$ cat src/rtl/mem_lsu.sv
// mem_lsu: MEM stage load/store unit between EX/MEM and MEM/WB.
// Non-memory ops pass straight through with no added latency.
// Loads and stores run a registered req/ack handshake to a big-endian
// 32-bit data bus and hold stallreq until the access completes or aborts.
//
// Ports:
//   clk, rst        clock (rising edge), synchronous active-high reset
//   mem_wd/wreg     destination register address / write enable in
//   mem_wdata       ALU result in
//   mem_aluop       operation code in
//   mem_addr        effective address in
//   mem_reg2        store data in
//   wd/wreg/wdata   write-back bundle to MEM/WB
//   stallreq        holds the pipeline while an access is in flight
//   misalign        pulse: misaligned access rejected, no bus cycle
//   bus_err         pulse: access aborted after TIMEOUT cycles without ack
//   bus_req/we/addr/sel/wdata  registered bus request side
//   bus_rdata/ack   bus response side
module mem_lsu #(
    parameter int TIMEOUT = 16
) (
    input  logic        clk,
    input  logic        rst,
    input  logic [4:0]  mem_wd,
    input  logic        mem_wreg,
    input  logic [31:0] mem_wdata,
    input  logic [7:0]  mem_aluop,
    input  logic [31:0] mem_addr,
    input  logic [31:0] mem_reg2,
    output logic [4:0]  wd,
    output logic        wreg,
    output logic [31:0] wdata,
    output logic        stallreq,
    output logic        misalign,
    output logic        bus_err,
    output logic        bus_req,
    output logic        bus_we,
    output logic [31:0] bus_addr,
    output logic [3:0]  bus_sel,
    output logic [31:0] bus_wdata,
    input  logic [31:0] bus_rdata,
    input  logic        bus_ack
);

    localparam int CW = (TIMEOUT > 2) ? $clog2(TIMEOUT) : 1;
    localparam logic [CW-1:0] CNT_LAST = CW'(TIMEOUT - 1);

    localparam logic [1:0] S_IDLE = 2'd0;
    localparam logic [1:0] S_BUS  = 2'd1;
    localparam logic [1:0] S_DONE = 2'd2;

    localparam logic [7:0] OP_LB  = 8'hE0;
    localparam logic [7:0] OP_LH  = 8'hE1;
    localparam logic [7:0] OP_LW  = 8'hE3;
    localparam logic [7:0] OP_LBU = 8'hE4;
    localparam logic [7:0] OP_LHU = 8'hE5;
    localparam logic [7:0] OP_SB  = 8'hE8;
    localparam logic [7:0] OP_SH  = 8'hE9;
    localparam logic [7:0] OP_SW  = 8'hEB;

    logic [1:0]    state;
    logic [CW-1:0] cnt;
    logic          err_q;
    logic [31:0]   data_q;

    logic        is_load;
    logic        is_store;
    logic        is_mem;
    logic        sz_b;
    logic        sz_h;
    logic        sz_w;
    logic        uns;
    logic        bad_align;
    logic        start;
    logic [3:0]  sel;
    logic [31:0] sdata;
    logic [7:0]  ld_b;
    logic [15:0] ld_h;
    logic [31:0] ld_fmt;

    // Opcode decode
    always_comb begin
        is_load  = 1'b0;
        is_store = 1'b0;
        sz_b     = 1'b0;
        sz_h     = 1'b0;
        sz_w     = 1'b0;
        uns      = 1'b0;
        case (mem_aluop)
            OP_LB:  begin is_load = 1'b1; sz_b = 1'b1; end
            OP_LH:  begin is_load = 1'b1; sz_h = 1'b1; end
            OP_LW:  begin is_load = 1'b1; sz_w = 1'b1; end
            OP_LBU: begin is_load = 1'b1; sz_b = 1'b1; uns = 1'b1; end
            OP_LHU: begin is_load = 1'b1; sz_h = 1'b1; uns = 1'b1; end
            OP_SB:  begin is_store = 1'b1; sz_b = 1'b1; end
            OP_SH:  begin is_store = 1'b1; sz_h = 1'b1; end
            OP_SW:  begin is_store = 1'b1; sz_w = 1'b1; end
            default: ;
        endcase
    end

    assign is_mem    = is_load | is_store;
    assign bad_align = (sz_h & mem_addr[0]) |
                       (sz_w & (mem_addr[1:0] != 2'b00));

    // Byte lanes: bit 3 is the most significant byte (address offset 0)
    always_comb begin
        sel   = 4'b1111;
        sdata = mem_reg2;
        if (sz_b) begin
            sdata = {4{mem_reg2[7:0]}};
            case (mem_addr[1:0])
                2'd0:    sel = 4'b1000;
                2'd1:    sel = 4'b0100;
                2'd2:    sel = 4'b0010;
                default: sel = 4'b0001;
            endcase
        end else if (sz_h) begin
            sdata = {2{mem_reg2[15:0]}};
            sel   = mem_addr[1] ? 4'b0011 : 4'b1100;
        end
    end

    // Load alignment and extension; inputs are held stable while stalled
    always_comb begin
        case (mem_addr[1:0])
            2'd0:    ld_b = bus_rdata[31:24];
            2'd1:    ld_b = bus_rdata[23:16];
            2'd2:    ld_b = bus_rdata[15:8];
            default: ld_b = bus_rdata[7:0];
        endcase
        ld_h = mem_addr[1] ? bus_rdata[15:0] : bus_rdata[31:16];
        if (sz_b) begin
            ld_fmt = uns ? {24'd0, ld_b} : {{24{ld_b[7]}}, ld_b};
        end else if (sz_h) begin
            ld_fmt = uns ? {16'd0, ld_h} : {{16{ld_h[15]}}, ld_h};
        end else begin
            ld_fmt = bus_rdata;
        end
    end

    // Write-back bundle and control outputs
    always_comb begin
        wd       = 5'd0;
        wreg     = 1'b0;
        wdata    = 32'd0;
        stallreq = 1'b0;
        misalign = 1'b0;
        bus_err  = 1'b0;
        start    = 1'b0;
        if (!rst) begin
            wd = mem_wd;
            case (state)
                S_IDLE: begin
                    // The cycle after an abort lets the faulted op
                    // leave the pipeline instead of retrying it.
                    if (err_q) begin
                        bus_err = 1'b1;
                    end else if (!is_mem) begin
                        wreg  = mem_wreg;
                        wdata = mem_wdata;
                    end else if (bad_align) begin
                        misalign = 1'b1;
                    end else begin
                        stallreq = 1'b1;
                        start    = 1'b1;
                    end
                end
                S_BUS: begin
                    stallreq = 1'b1;
                end
                S_DONE: begin
                    if (is_load) begin
                        wreg  = mem_wreg;
                        wdata = data_q;
                    end
                end
                default: ;
            endcase
        end
    end

    always_ff @(posedge clk) begin
        if (rst) begin
            state     <= S_IDLE;
            cnt       <= '0;
            err_q     <= 1'b0;
            data_q    <= 32'd0;
            bus_req   <= 1'b0;
            bus_we    <= 1'b0;
            bus_addr  <= 32'd0;
            bus_sel   <= 4'd0;
            bus_wdata <= 32'd0;
        end else begin
            err_q <= 1'b0;
            case (state)
                S_IDLE: begin
                    if (start) begin
                        state     <= S_BUS;
                        cnt       <= '0;
                        bus_req   <= 1'b1;
                        bus_we    <= is_store;
                        bus_addr  <= {mem_addr[31:2], 2'b00};
                        bus_sel   <= sel;
                        bus_wdata <= sdata;
                    end
                end
                S_BUS: begin
                    // Ack takes priority over the timeout on the same edge
                    if (bus_ack) begin
                        data_q  <= ld_fmt;
                        bus_req <= 1'b0;
                        state   <= S_DONE;
                    end else if (cnt == CNT_LAST) begin
                        bus_req <= 1'b0;
                        err_q   <= 1'b1;
                        state   <= S_IDLE;
                    end else begin
                        cnt <= cnt + 1'b1;
                    end
                end
                S_DONE: begin
                    state <= S_IDLE;
                end
                default: begin
                    state   <= S_IDLE;
                    bus_req <= 1'b0;
                end
            endcase
        end
    end

endmodule

$ cat config.mk
export PLATFORM = ihp-sg13g2
export DESIGN_NAME = mem_lsu
export DESIGN_NICKNAME = d
export VERILOG_FILES = /design/src/rtl/mem_lsu.sv
export SDC_FILE = /design/constraint.sdc
export NUM_CORES = 1
export LEC_CHECK = 0
export BUFFER_PORTS_ARGS = -buffer_cell sg13g2_buf_2
export CAP_MARGIN = 20
export CELL_PAD_IN_SITES_DETAIL_PLACEMENT = 2
export CELL_PAD_IN_SITES_GLOBAL_PLACEMENT = 2
export CORE_AREA = 22 22 243 180
export DETAILED_ROUTE_END_ITERATION = 12
export DIE_AREA = 0 0 265 202
export PLACE_DENSITY_LB_ADDON = 0.1
export SYNTH_ARGS = -nofsm -noshare
export SYNTH_HDL_FRONTEND = slang
export SYNTH_SLANG_ARGS = --single-unit
$ cat constraint.sdc
create_clock -name clk -period 2.1 [get_ports clk]
set_input_delay 0.42 -clock clk [delete_from_list [all_inputs] [get_ports clk]]
set_output_delay 0.42 -clock clk [all_outputs]
set_load 0.02 [all_outputs]
## Word level (Yosys, flattened, before mapping)

Index checks and enable logic that the tools add are counted.

| operators by class | value |
|---|---|
| add/sub/neg operators | 1 |
| equal/unequal tests | 17 |
| multiplexer cells | 57 |
| bitwise operators | 6 |
| reductions and logical operators | 16 |

Operator list:

| cell | number |
|---|---|
| 32-bit two-way mux | 10 |
| 8-bit == test, second input constant | 8 |
| 32-bit case mux with 2 select lines | 1 |
| 1-bit two-way mux | 28 |
| 4-bit two-way mux | 6 |
| 8-bit case mux with 3 select lines | 1 |
| 16-bit two-way mux | 1 |
| 4-bit case mux with 3 select lines | 1 |
| 3-bit OR reduction | 4 |
| 4-bit case mux with 2 select lines | 1 |
| 2-bit two-way mux | 3 |
| 2-bit != test, second input constant | 3 |
| 2-bit AND reduction | 3 |
| 5-bit two-way mux | 1 |
| 5-bit OR reduction | 1 |
| 4-bit by 1-bit adder with 4-bit output, second input constant | 1 |
| 2-bit by 1-bit == test with 1-bit output, second input constant | 2 |
| 2-bit == test, second input constant | 2 |
| 4-bit == test, second input constant | 1 |
| 2-bit zero test | 2 |
| 1-bit case mux with 2 select lines | 2 |
| 2-bit case mux with 2 select lines | 1 |
| 4-bit AND reduction | 1 |
| 2-bit nonzero test | 2 |
| 7 further kinds | 11 |

| word-level totals | value |
|---|---|
| bits in registers | 107 |
| input port bits | 145 |
| output and inout port bits | 111 |

## Logic depth before layout (Yosys ltp)

Gate-level depths: netlist of the first run.

| logic depth | value |
|---|---|
| word-level depth | 12 |
| depth in mapped cells | 9 |

## Worst setup path after synthesis of the first run

Ideal clock, no wire load.

| timing | value |
|---|---|
| path type | input port to output port |
| start point | input mem_aluop[4] |
| end point | output wreg |
| data arrival time | 1.305 ns |
| setup slack | 0.375 ns |
| cell stages on the path | 8 |
| path buffers | 3 |
| cells stage by stage | nand2b_1 buf_4 nor2_1 and4_1 buf_2 buf_2 nor2_1 nor3_1 |

| between the ends | value |
|---|---|
| longest elaborated chain between the ends | 8 |

RTL lines:

| item | RTL line | source |
|---|---|---|
| from (decl) | 27 | `input logic [7:0] mem_aluop,` |
| 8-bit == test | 89 | `case (mem_aluop)` |
| 5-bit OR reduction (no source line) or 3-bit OR reduction (tied branches) | - |  |
| 1-bit two-way mux | 89 |  |
| 1-bit bitwise OR | 102 | `assign is_mem = is_load \| is_store;` |
| 1-bit two-way mux | 159 | `end else if (!is_mem) begin` |
| 1-bit two-way mux | 157 | `if (err_q) begin` |
| 1-bit case mux with 2 select lines * | 153 | `case (state)` |
| 1-bit two-way mux * | 151 | `if (!rst) begin` |
| to (decl) | 31 | `output logic wreg,` |

Mark *: on every way between the ends. The rest lies on a longest branch, timed or not.

## Worst setup path after layout of the first run

| timing | value |
|---|---|
| start point | input mem_aluop[4] |
| end point | output wdata[8] |

| between the ends | value |
|---|---|
| longest elaborated chain between the ends | 8 |

RTL lines:

| item | RTL line | source |
|---|---|---|
| 8-bit == test | 89 |  |
| 5-bit OR reduction (no source line) or 3-bit OR reduction (tied branches) | - |  |
| 1-bit two-way mux | 89 |  |
| 1-bit bitwise OR | 102 |  |
| 32-bit two-way mux | 159 |  |
| 32-bit two-way mux | 157 |  |
| 32-bit case mux with 2 select lines * | 153 |  |
| 32-bit two-way mux * | 151 |  |
| to (decl) | 32 | `output logic [31:0] wdata,` |

Marked as above.

==> reports/qor.yml, run 1 <==
placed_design:
  post-dp-hpwl_um: 31080
  numPortBuffers: 253
  dp_slack_ns: 0.1148
  gp_congestion: 0.5695
drt:
  dr.pass1.iters: 4
  first_iter_violations: 163
  wl_metal2_um: 19520
  postRouteAntennaNets: 0
  drt-wirelength-per-cell_um: 32.51
  wl_metal4_um: 307
  routed_via_density: 5.363
  wl_um: 36380
  drc: 0
  wl_metal3_um: 16540
  num_vias: 6001
floorplanning:
  nWellTaps: 0
  io-pin-count: 256
  rows: 41
  start_util: 0.3438
  die_h_um: 202
  die_w_um: 265
  dieArea_um2: 53530
  core-area_um2: 34220
grt:
  grt_pass1_vias: 6912
  grt_pass1_wl_um: 53060
  overflow: 0
  grt_max_degree: 17
  grtUsageTotal: 0.08906
  antenna_found_initial: 0
clocking:
  numCtsBuffers: 17
  tritoncts: "done"
  cts-root-buf: "buf_8"
  numClockSinks: 107
  clk-insertion-delay-late_ns: 0.30
  cts_setup_buffers: 0
  cts_max_level: 4
  clk_path_buf_depth: 2
  clk_pin_slew_ns: 0.03
timing:
  min_period_ns: 1.927
  tightest_slew_ns: 0.3467
  slew_violations: 0
  fin_tns_setup_ns: 0
  fin_crit_sh: 0.9176
  hold_violations: 0
  fin_ws_ns: 0.1731
  rsz0062_at_grt: "false"
  setup_viol: 0
  fmax_mhz: 519.0
  clock_skew_ns: 0.005814
  drv_fanout: 1
  maxSlewHeadroom: 0.8617
critical_path:
  cp_slowest_cell: "and4_2"
  crit_top_cell: "buf_2"
  cpLargestDelayFamily: "simple AND/OR/NAND/NOR gates"
  startpoint_type: "input pin"
  path_buf_inv: 3
  slowest_delay_ns: 0.36
  criticalPathCategory: "input pin to primary output"
  critical_path.max_fanout: 7
  endpoint_kind: "primary output"
  worstPathRequired_ns: 1.68
  crit_chain: "buf_2 > nand2b_1 > nor2_1 > and4_2 > buf_2 > a22oi_1 > nor2_1 > buf_2"
  cp.arrival_ns: 1.51
pwr:
  total_leakage_power_nw: 1232
  vdd.ir_drop.worst_uv: 7483
  pwr_density_cell_nw_per_um2: 321.7
cells_and_area:
  final_common_cell: "buf_2"
  area_growth_pct: 30.67
  layout_common_cells: "263 x buf_2, 107 x dfrbpq_1, 107 x tiehi"
  num_antenna_cells: 0
  fin_nets: 1261
  drive_gt1_frac: 0.3682
synth:
  yosysWarnings: 1
  syn_avg_cell_area_um2: 16.43
  synth_seq_cells: 107
  synthCells: 716
  synth.cell_area_um2: 11770
  ys_types: 36
  synth-seq-area-share: 0.4455
outcome:
  violations: "max-fanout violations"
  status: "finished, violations left"
worst_hold_path:
  hold_path_class: "input pin to register"
run:
  drv_cap: 0
state kept, by name, summed over array words and instances (netlist names):
name,cells
bus_req,1
bus_we,1
data_q,32
bus_sel,4
cnt,4
state,2
bus_wdata,32
err_q,1
bus_addr,30
tightest hold or removal path: stages:
cell,delay [ns]
buf_2,0.06
nand2_2,0.03
a21oi_2,0.04
kinds of logic (layout without fill, tap and decap cells):
kind of cell	count (synthesis)	after routing	synth area share
muxes	19	19	0.03100
buffers and inverters	114	410	0.1058
other	2	109	0.001234
and+or+nand+nor	302	302	0.2427
DFF	107	107	0.4455
AOI/OAI and AO/OA	172	172	0.1737
metrics by stage:
step           total power, mW  std cells    util  hold slack [ns]  instance area, um2
6_report                 4.946       1119  0.4493           0.2823               15380
5_1_grt                  5.092       1119  0.4493           0.2433               15380
4_1_cts                  4.976       1119  0.4491           0.2558               15370
3_5_place_dp             3.198       1097  0.4264           0.2834               14590
3_3_place_gp             3.192       1097  0.4264           0.2808               14590
2_1_floorplan            3.009        823       -           0.2649               12540
cell type report:
| class | instances | area (um2) |
|---|---|---|
| Clock buffer | 17 | 749.3 |
| Clock inverter | 5 | 27.22 |
| Fill cell | 2309 | 18840 |
| Inverter | 44 | 239.5 |
| Multi-Input combinational cell | 493 | 5273 |
| Sequential cell | 107 | 5242 |
| Tie cell | 109 | 791.1 |
| Timing Repair Buffer | 344 | 3054 |
final timing paths:
check	from	slack (ns)	to	cells after the start
max	mem_aluop[4]	0.17	wdata[8]	8
min reg2reg	data_q[1]$_SDFFE_PP0P_	0.29	data_q[1]$_SDFFE_PP0P_	2
min	mem_addr[16]	0.28	bus_addr[16]$_SDFFE_PP0P_	3
max reg2reg	state[1]$_SDFFE_PP0P_	0.55	bus_addr[28]$_SDFFE_PP0P_	8
repair_timing:
item / 4_1_cts / 5_1_grt
hold buffers: 0 / 0
gates resized for setup: 0 / 2
setup endpoints to repair: 0 / 10
endpoints found under the hold margin: 0 / 0
synth_stat cells, drive strengths merged:
cell | instances | area (um2)
o21ai | 23 | 208.7
or2 | 4 | 36.29
nor2 | 89 | 718.5
a21oi | 77 | 927.2
and4 | 2 | 29.03
nand3 | 4 | 36.29
a21o | 3 | 38.10
tiehi | 1 | 7.258
or3 | 2 | 25.40
and3 | 5 | 63.50
nand2b | 5 | 45.36
mux2 | 18 | 326.6
nand2 | 108 | 925.3
nor3 | 44 | 544.3
mux4 | 1 | 38.10
nand3b | 5 | 63.50
nor4 | 7 | 108.9
or4 | 2 | 29.03
nor2b | 19 | 172.4
dfrbpq | 107 | 5242
and2 | 4 | 36.29
nand4 | 2 | 21.77
inv | 44 | 239.5
a221oi | 33 | 479.0
a22oi | 36 | 390.5
buf | 70 | 1005
tielo | 1 | 7.258
power by group:
group / total [mW] / internal (mW) / switching [mW]
logic: 0.396 / 0.165 / 0.231
clock network: 1.77 / 1.15 / 0.623
registers: 2.78 / 2.77 / 0.00438
metal layers:
metal | part of all wire | vias up | track usage
Metal5 | 0 | - | 0
Metal4 | 0.0084 | 0 | 0
Metal3 | 0.45 | 37 | 0.1476
Metal2 | 0.54 | 2724 | 0.2150
Metal1 | - | 3240 | -
(Power assumes the default switching activity.)
==> inputs of run 2 (changes only) <==
Settings changed: CAP_MARGIN 20 to 10, CELL_PAD_IN_SITES_DETAIL_PLACEMENT 2 to 0, CELL_PAD_IN_SITES_GLOBAL_PLACEMENT 2 to 1, CORE_AREA 22 22 243 180 to 22 22 221 165, DIE_AREA 0 0 265 202 to 0 0 243 187.
==> reports/qor.yml, run 2 (synthesis gave the netlist of run 1 again) <==
outcome:
  status: "finished, violations left"
  violations: "max-fanout violations"
drt:
  first_iter_violations: 210
  drt-wirelength-per-cell_um: 28.33
  postRouteAntennaNets: 0
  dr.pass1.iters: 4
  num_vias: 5909
  routed_via_density: 5.300
  drc: 0
  wl_um: 31590
placed_design:
  placed_area_um2: 14530
  numPortBuffers: 253
  gp_congestion: 0.5700
  post-dp-hpwl_um: 26600
cells_and_area:
  finish.utilization: 0.5509
  regArea_um2: 5242
  num_antenna_cells: 0
  largestRegisters: "bus_wdata (32), data_q (32), bus_addr (30)"
  fillers: 1665
  multi_input_area_um2: 5265
  final_common_cell: "buf_2"
  layout_common_cells: "265 x buf_2, 107 x dfrbpq_1, 107 x tiehi"
  fin_area_um2: 15310
  drive_gt1_frac: 0.3677
  area_growth_pct: 30.12
  fin_nets: 1257
critical_path:
  worstPathRequired_ns: 1.68
  cp.arrival_ns: 1.58
  endpoint_kind: "primary output"
  criticalPathCategory: "input pin to primary output"
  startpoint_type: "input pin"
  critical_path.max_fanout: 8
grt:
  grt_max_degree: 17
  grt_pass1_vias: 6501
  grt_use_metal2: 0.2200
  grtUsagemetal3: 0.1517
  overflow: 0
  antenna_found_initial: 0
  grt-busiest-layer: "Metal2"
  grt_pass1_wl_um: 45950
  metal4_usage: 0
  grtUsageTotal: 0.09094
clocking:
  ctsHoldBuffers: 0
  numClockSinks: 107
  clk_pin_slew_ns: 0.03
  clk_path_buf_depth: 2
  cts_resized: 0
  cts-root-buf: "buf_8"
  cts_max_level: 4
  numCtsBuffers: 17
  tritoncts: "done"
  clk-insertion-delay-late_ns: 0.31
  cts_setup_buffers: 0
floorplanning:
  start_util: 0.4234
  nWellTaps: 0
  die_w_um: 243
  dieArea_um2: 45440
  die_h_um: 187
  rows: 37
  io-pin-count: 256
  core-area_um2: 27790
worst_hold_path:
  hold_path_class: "input pin to register"
timing:
  maxSlewHeadroom: 0.8558
  drv_fanout: 1
  fin_tns_setup_ns: 0
  fin_crit_sh: 0.9521
  slew_violations: 0
  hold_violations: 0
  min_period_ns: 1.999
  rsz0062_at_grt: "false"
  setup_viol: 0
  tightest_slew_ns: 0.3617
  fmax_mhz: 500.1
  clock_skew_ns: 0.02072
run:
  drv_cap: 0
pwr:
  pwr_density_cell_nw_per_um2: 321.1
  vdd.ir_drop.worst_uv: 8152
  total_leakage_power_nw: 848.0
  p_total_mw: 4.916
## run 2: worst paths after layout
check | start | end | slack, ns | depth (start not counted)
min reg2reg | data_q[1]$_SDFFE_PP0P_ | data_q[1]$_SDFFE_PP0P_ | 0.30 | 2
max | mem_aluop[4] | wdata[31] | 0.10 | 8
max reg2reg | state[1]$_SDFFE_PP0P_ | bus_addr[21]$_SDFFE_PP0P_ | 0.51 | 8
min | mem_addr[12] | bus_addr[12]$_SDFFE_PP0P_ | 0.28 | 3
## run 2: stage by stage
stage / std cells / setup slack, ns / hold WS [ns]
final: 1115 / 0.1005 / 0.2786
after global routing: 1115 / 0.02889 / 0.2126
after CTS: 1115 / 0.1017 / 0.2543
after detailed placement: 1093 / 0.1080 / 0.2907
after global placement: 1093 / 0.1503 / 0.2902
after floorplan: 823 / 0.3747 / 0.2649
## run 2: worst max-delay path, stage by stage
cell,delay (ns)
buf_2,0.06
nand2b_1,0.09
nor2_1,0.19
and4_1,0.35
buf_2,0.18
a22oi_1,0.08
nor2_1,0.08
buf_2,0.12
## run 2: report_power, final
group / total (mW) / internal [mW] / switching, mW
Combinational: 0.382 / 0.163 / 0.219
Sequential: 2.78 / 2.77 / 0.00428
Clock: 1.76 / 1.15 / 0.607
## run 2: area by class of cell
class / instances / share of cell area
Clock buffer: 17 / 0.04895
Tie cell: 109 / 0.05167
Clock inverter: 5 / 0.001778
Sequential cell: 107 / 0.3424
Timing Repair Buffer: 340 / 0.1957
Inverter: 44 / 0.01564
Multi-Input combinational cell: 493 / 0.3439
## run 2: routing by layer
metal | wire length (um) | vias to the layer above
Metal5 | 0 | -
Metal4 | 460 | 0
Metal3 | 14370 | 48
Metal2 | 16760 | 2637
Metal1 | - | 3224
